`src/rtl/mac_lane_array.sv`:
```
// mac_lane_array: multi-lane integer multiply-accumulate engine.
// Operand beats arrive on a valid/ready handshake, are multiplied per lane in
// stage S1, accumulated in stage S2 and, on the last beat of a dot-product
// group, written with sticky overflow flags into a first-word fall-through
// result FIFO. Input acceptance is credit-limited so the FIFO never overflows.
module mac_lane_array #(
    parameter int DATA_W     = 16,
    parameter int LANES      = 4,
    parameter int ACC_W      = 40,
    parameter int FIFO_DEPTH = 4
) (
    input  logic                      clk,
    input  logic                      rst_n,
    input  logic                      in_vld,
    output logic                      in_rdy,
    input  logic [LANES*DATA_W-1:0]   in_a,
    input  logic [LANES*DATA_W-1:0]   in_b,
    input  logic                      in_mode,
    input  logic                      in_last,
    input  logic                      cfg_clr,
    output logic                      out_vld,
    input  logic                      out_rdy,
    output logic [LANES*ACC_W-1:0]    out_c,
    output logic [LANES-1:0]          out_ovf,
    output logic                      out_mode
);

    localparam int PTR_W = (FIFO_DEPTH > 1) ? $clog2(FIFO_DEPTH) : 1;
    localparam int CNT_W = PTR_W + 1;
    localparam int PRD_W = 2 * DATA_W;

    // Handshake and group-mode tracking
    logic               accept;
    logic               effMode;
    logic               grpOpen_q, grpOpen_d;
    logic               grpMode_q, grpMode_d;

    // Stage S1: registered products
    logic               s1Vld_q,  s1Vld_d;
    logic               s1Last_q, s1Last_d;
    logic               s1Mode_q, s1Mode_d;
    logic [ACC_W-1:0]   prodExt  [LANES];
    logic [ACC_W-1:0]   s1Prod_q [LANES];
    logic [ACC_W-1:0]   s1Prod_d [LANES];

    // Stage S2: accumulators and sticky overflow
    logic [ACC_W-1:0]   acc_q   [LANES];
    logic [ACC_W-1:0]   acc_d   [LANES];
    logic [ACC_W-1:0]   accNext [LANES];
    logic [LANES-1:0]   ovf_q, ovf_d;
    logic [LANES-1:0]   ovfNext;

    // Result FIFO
    logic [LANES*ACC_W-1:0] fifoC_q    [FIFO_DEPTH];
    logic [LANES-1:0]       fifoOvf_q  [FIFO_DEPTH];
    logic                   fifoMode_q [FIFO_DEPTH];
    logic [PTR_W-1:0]       wrPtr_q, wrPtr_d;
    logic [PTR_W-1:0]       rdPtr_q, rdPtr_d;
    logic [CNT_W-1:0]       count_q, count_d;
    logic                   push;
    logic                   pop;
    logic [LANES*ACC_W-1:0] pushC;
    logic                   pendingLast;
    logic [CNT_W:0]         creditUse;

    // A beat whose group is not yet open takes its mode straight from in_mode,
    // which also covers single-beat groups.
    assign effMode = grpOpen_q ? grpMode_q : in_mode;
    assign accept  = in_vld && in_rdy;

    // A last beat still in S1 has already claimed a FIFO slot, so it counts
    // against the credit even before it is written.
    assign pendingLast = s1Vld_q && s1Last_q;
    assign creditUse   = {1'b0, count_q} + (CNT_W+1)'(pendingLast);
    assign in_rdy      = rst_n && !cfg_clr && (creditUse < (CNT_W+1)'(FIFO_DEPTH));

    assign push = s1Vld_q && s1Last_q && !cfg_clr;
    assign pop  = out_vld && out_rdy && !cfg_clr;

    genvar g;
    generate
        for (g = 0; g < LANES; g++) begin : gLane
            logic [DATA_W-1:0] laneA;
            logic [DATA_W-1:0] laneB;
            logic [PRD_W-1:0]  aExt;
            logic [PRD_W-1:0]  bExt;
            logic [PRD_W-1:0]  prod;
            logic [ACC_W:0]    sum;
            logic              addOvf;

            assign laneA = in_a[g*DATA_W +: DATA_W];
            assign laneB = in_b[g*DATA_W +: DATA_W];

            // Extending both operands to 2*DATA_W and keeping the low half of
            // the product gives the exact signed or unsigned product.
            assign aExt = {{DATA_W{effMode & laneA[DATA_W-1]}}, laneA};
            assign bExt = {{DATA_W{effMode & laneB[DATA_W-1]}}, laneB};
            assign prod = aExt * bExt;

            if (ACC_W > PRD_W) begin : gWiden
                assign prodExt[g] = {{(ACC_W-PRD_W){effMode & prod[PRD_W-1]}}, prod};
            end else begin : gSame
                assign prodExt[g] = prod;
            end

            // The add wraps modulo 2^ACC_W; overflow is judged by the mode
            // the product was formed in.
            assign sum        = {1'b0, acc_q[g]} + {1'b0, s1Prod_q[g]};
            assign accNext[g] = sum[ACC_W-1:0];
            assign addOvf     = s1Mode_q
                              ? ((acc_q[g][ACC_W-1] == s1Prod_q[g][ACC_W-1]) &&
                                 (sum[ACC_W-1] != acc_q[g][ACC_W-1]))
                              : sum[ACC_W];
            assign ovfNext[g] = ovf_q[g] | addOvf;
            assign pushC[g*ACC_W +: ACC_W] = accNext[g];
        end
    endgenerate

    // Next-state for the group-mode latch: opens on a non-last beat, closes on
    // a last beat or flush.
    always_comb begin
        grpOpen_d = grpOpen_q;
        grpMode_d = grpMode_q;
        if (cfg_clr) begin
            grpOpen_d = 1'b0;
        end else if (accept) begin
            grpOpen_d = !in_last;
            grpMode_d = effMode;
        end
    end

    // Next-state for stage S1; product registers only load on an accepted beat.
    always_comb begin
        s1Vld_d  = accept && !cfg_clr;
        s1Last_d = s1Last_q;
        s1Mode_d = s1Mode_q;
        s1Prod_d = s1Prod_q;
        if (accept) begin
            s1Last_d = in_last;
            s1Mode_d = effMode;
            s1Prod_d = prodExt;
        end
    end

    // Next-state for stage S2: accumulate, or restart after a group completes.
    always_comb begin
        acc_d = acc_q;
        ovf_d = ovf_q;
        if (cfg_clr) begin
            for (int i = 0; i < LANES; i++) begin
                acc_d[i] = '0;
            end
            ovf_d = '0;
        end else if (s1Vld_q) begin
            if (s1Last_q) begin
                for (int i = 0; i < LANES; i++) begin
                    acc_d[i] = '0;
                end
                ovf_d = '0;
            end else begin
                acc_d = accNext;
                ovf_d = ovfNext;
            end
        end
    end

    // Next-state for FIFO pointers and occupancy; push and pop together leave
    // the count unchanged.
    always_comb begin
        wrPtr_d = wrPtr_q;
        rdPtr_d = rdPtr_q;
        count_d = count_q;
        if (cfg_clr) begin
            wrPtr_d = '0;
            rdPtr_d = '0;
            count_d = '0;
        end else begin
            if (push) begin
                wrPtr_d = wrPtr_q + PTR_W'(1);
            end
            if (pop) begin
                rdPtr_d = rdPtr_q + PTR_W'(1);
            end
            case ({push, pop})
                2'b10:   count_d = count_q + CNT_W'(1);
                2'b01:   count_d = count_q - CNT_W'(1);
                default: count_d = count_q;
            endcase
        end
    end

    // Control and pipeline state registers.
    always_ff @(posedge clk or negedge rst_n) begin
        if (!rst_n) begin
            grpOpen_q <= 1'b0;
            grpMode_q <= 1'b0;
            s1Vld_q   <= 1'b0;
            s1Last_q  <= 1'b0;
            s1Mode_q  <= 1'b0;
            ovf_q     <= '0;
            wrPtr_q   <= '0;
            rdPtr_q   <= '0;
            count_q   <= '0;
            for (int i = 0; i < LANES; i++) begin
                s1Prod_q[i] <= '0;
                acc_q[i]    <= '0;
            end
        end else begin
            grpOpen_q <= grpOpen_d;
            grpMode_q <= grpMode_d;
            s1Vld_q   <= s1Vld_d;
            s1Last_q  <= s1Last_d;
            s1Mode_q  <= s1Mode_d;
            ovf_q     <= ovf_d;
            wrPtr_q   <= wrPtr_d;
            rdPtr_q   <= rdPtr_d;
            count_q   <= count_d;
            s1Prod_q  <= s1Prod_d;
            acc_q     <= acc_d;
        end
    end

    // FIFO storage; cleared on reset so the outputs read zero while in reset.
    always_ff @(posedge clk or negedge rst_n) begin
        if (!rst_n) begin
            for (int i = 0; i < FIFO_DEPTH; i++) begin
                fifoC_q[i]    <= '0;
                fifoOvf_q[i]  <= '0;
                fifoMode_q[i] <= 1'b0;
            end
        end else if (push) begin
            fifoC_q[wrPtr_q]    <= pushC;
            fifoOvf_q[wrPtr_q]  <= ovfNext;
            fifoMode_q[wrPtr_q] <= s1Mode_q;
        end
    end

    assign out_vld  = (count_q != '0);
    assign out_c    = fifoC_q[rdPtr_q];
    assign out_ovf  = fifoOvf_q[rdPtr_q];
    assign out_mode = fifoMode_q[rdPtr_q];

endmodule

```
`config.mk`:
```
export PLATFORM = ihp-sg13g2
export DESIGN_NAME = mac_lane_array
export DESIGN_NICKNAME = d
export VERILOG_FILES = /design/src/rtl/mac_lane_array.sv
export SDC_FILE = /design/constraint.sdc
export NUM_CORES = 2
export LEC_CHECK = 0
export BUFFER_PORTS_ARGS = -buffer_cell sg13g2_buf_2
export CORE_MARGIN = 30
export CORE_UTILIZATION = 48
export DETAILED_ROUTE_END_ITERATION = 10
export GPL_ROUTABILITY_DRIVEN = 0
export MAX_ROUTING_LAYER = Metal4
export PLACE_DENSITY = 0.68
export SLEW_MARGIN = 15
export SYNTH_ARGS = -nofsm -noshare
export SYNTH_HDL_FRONTEND = slang
export SYNTH_SLANG_ARGS = --single-unit
```
`constraint.sdc`:
```
create_clock -name clk -period 4.4 [get_ports clk]
set_input_delay 0.22 -clock clk [delete_from_list [all_inputs] [get_ports clk]]
set_output_delay 0.22 -clock clk [all_outputs]
set_load 0.05 [all_outputs]
```
==> metrics.txt <==
fmax=about 220 MHz; io pins=roughly 300; Cell variety after synth=40; first-pass GRT wire length=632000 microns; chip width=between 600 and 700 microns; FILL cells=around 22000; TritonCTS clock tree=built; maximum vdd drop=between 30000 and 40000 uV; Synth Warn #=1; Critical-path top delay cell=dfrbpq_2; Pre-antenna DRT Iters=6; MaxCap Viol Count=0; clk buf depth=4; hpwl dp=339000 microns; 1st-iter DRT viols=5045; Metal4 wire len=14200 microns; commonest non-fill, non-tap cells in the layout=buf_1 (3345), nand2_1 (2706), o21ai_1 (2010); wire length on Metal2=approximately 210000 microns; CTS root buffer=buf_16; Worst-path clk slew=approximately 30 ps; Layout Skew=between 70 and 80 ps; DIE AREA=~470000 sq um; slew at the pin closest to its max-slew limit=890 ps; Final Cycle Share=106%; vias per std cell=approximately 5.9; Crit path largest cell delay=~230 ps; final worst slack=-247 ps; Port Buf Inserts=about 300; Multi-input gate area=roughly 120000 sq um; leakage=roughly 12 uW; vias post-DR=between 100k and 150k; WP data arrival=around 5000 ps; final core occ=54.8%; area delta synth->final=13.4%; register area share after synthesis=25.4%; Cells after Synth=between 10000 and 15000; Worst R2R Path Depth=39; crit path time final=around 4600 ps; routed wl Metal3=roughly 190000 microns; Starting Density=roughly 48%; power per cell area=approximately 300 nW/um^2; synthesized flop and latch total=~970; Crit Path Class=reg2reg; RSZ-0062 raised after global routing=yes; total power=~64000 uW; worst-skew pair later-pin latency=between 400 and 500 ps; post-route cell area=around 210000 sq um; CTS sink cnt=approximately 970; violated checks=max-fanout violations, negative setup slack; DRC errors left=0; Std-Cell Rows=about 160; drt total wl=411000 microns; H-tree depth=5; GRT Util Overall=15.0%; Max Slew Vio Count=0; Mapped Area=between 150000 and 200000 sq um; final net count=around 17000; class of the worst hold path=in2async; max-fanout violation count=1; crit-path max FO=5; grt ovf=0; Post-Syn Nets=approximately 15000; final hold violation count=0; antenna-violating nets left=0; wire length per cell=approximately 24 microns; Crit. End Element=flip-flop; most common cell after layout, fill and taps aside=buf_1; crit start category=flip-flop; area occupied by registers=~47000 sq um; Avg Cell Area, Syn=about 13 sq um; Post-DP Area=between 200000 and 250000 sq um; cts bufs inserted=171; largest net degree at the start of global routing=17; Placement Setup Slack=-414 ps; TAP cells=0; CP Data Required Time=around 4700 ps; endpoints failing setup=15; outcome=finished with violations; most frequent CP cell=xnor2_1; vias in the first global route=98390; initial antenna violation count=6; Chip Height=approximately 700 microns; core area=between 300000 and 400000 sq um; max_slew headroom=64.5%; layout cell share with drive strength beyond 1=under 10%
-- stage by stage --
stage / hold slack [ps] / std cells / setup TNS [ps]
2_1_floorplan: 262 / 14714 / -6.22
3_3_place_gp: 270 / 16732 / -7230
3_5_place_dp: 275 / 16733 / -14190
4_1_cts: 10.7 / 17010 / -3020
5_1_grt: 29.2 / 17135 / -24790
6_report: 173 / 17135 / -1490
-- where the power goes --
group / switching [uW] / internal [uW] / total [uW]
Sequential: 796 / 13900 / 14700
Clock: 2880 / 5890 / 8780
Combinational: 22000 / 18400 / 40400
Total: 25600 / 38200 / 63800
-- worst max-delay path: cells and delay by family, from the launching register on --
kind | cells | cell delay (ps)
simple gates | 10 | 1000
buf+inv | 9 | 820
compound gates | 13 | 1360
flops | 1 | 230
mux | 1 | 210
xor+xnor | 6 | 880
-- cells by family after synthesis --
family | after synthesis | synth area share, %
simple gates | 5467 | 23.6
compound gates | 3292 | 17.0
xor+xnor | 2548 | 19.8
buf+inv | 2180 | 9.95
flops | 967 | 25.4
mux | 260 | 4.29
-- per-layer routing --
metal | global-route usage, % | vias up | share of wire, %
Metal3 | 18.5 | 2104 | 46
Metal1 | - | 53575 | -
Metal5 | - | - | 0
Metal2 | 25.5 | 45313 | 51
Metal4 | 0.128 | 0 | 3.5
-- path summary, 6_finish.rpt --
path / slack, ps / endpoint / from
max: -250 / s1Prod_q[72] / grpOpen_q
min: 170 / fifoC_q[62] / rst_n
max reg2reg: -250 / s1Prod_q[72] / grpOpen_q
min reg2reg: 280 / fifoC_q[443] / fifoC_q[443]
max in group asynchronous: 1790 / fifoC_q[457] / rst_n
min in group clk: 280 / s1Prod_q[40] / in_b[32]
-- final cells by class --
cell class,instances,area share (%)
multi-input combinational,11567,57.3
sequential,967,22.4
clock buffer,178,3.81
inverter,318,0.821
antenna,3,0.00771
timing repair buffer,4101,15.6
clock inverter,1,0.00514
-- sequential cells by signal, summed over array words and instances, names as in the netlist --
register    flops
acc_q         160
count_q         3
fifoC_q       640
fifoMode_q      4
fifoOvf_q      16
grpMode_q       1
grpOpen_q       1
ovf_q           4
rdPtr_q         2
s1Last_q        1
s1Prod_q      132
s1Vld_q         1
wrPtr_q         2
-- repair_timing --
item / 4_1_cts / 5_1_grt
setup buffers: 94 / 161
pin swaps: 108 / 268
resized for setup: 44 / 147
endpoints found under the hold margin: 9 / 0
hold buffers: 4 / 0
endpoints found under the setup margin: 126 / 238
-- Yosys cell counts --
master | count | area (sq um)
a22oi_1 | 257 | 2790
nand3_1 | 238 | 2160
nor3_1 | 137 | 1240
inv_2 | 3 | 21.8
nor2_2 | 8 | 87.1
xor2_1 | 682 | 9900
a21oi_1 | 682 | 6190
buf_2 | 303 | 2750
and3_1 | 37 | 470
nand4_1 | 156 | 1700
nor4_1 | 33 | 359
nand2_2 | 16 | 174
nor2_1 | 916 | 6650
nand2_1 | 2728 | 19800
mux4_1 | 165 | 6290
dfrbpq_1 | 967 | 47400
mux2_1 | 95 | 1720
nor3_2 | 10 | 163
or2_1 | 281 | 2550
and2_1 | 328 | 2980
a21o_1 | 231 | 2930
buf_8 | 90 | 2120
o21ai_1 | 2010 | 18200
a21oi_2 | 18 | 261
a221oi_1 | 94 | 1360
buf_1 | 1305 | 9470
inv_1 | 315 | 1710
buf_4 | 160 | 2320
nand3b_1 | 35 | 445
or2_2 | 1 | 10.9
buf_16 | 4 | 181
nor4_2 | 5 | 109
nor2b_2 | 2 | 25.4
xnor2_1 | 1866 | 27100
or3_1 | 35 | 445
nand2b_1 | 283 | 2570
nor2b_1 | 185 | 1680
and3_2 | 1 | 12.7
or4_1 | 7 | 102
and4_1 | 25 | 363
No activity file was read; power rests on OpenSTA's default activity.
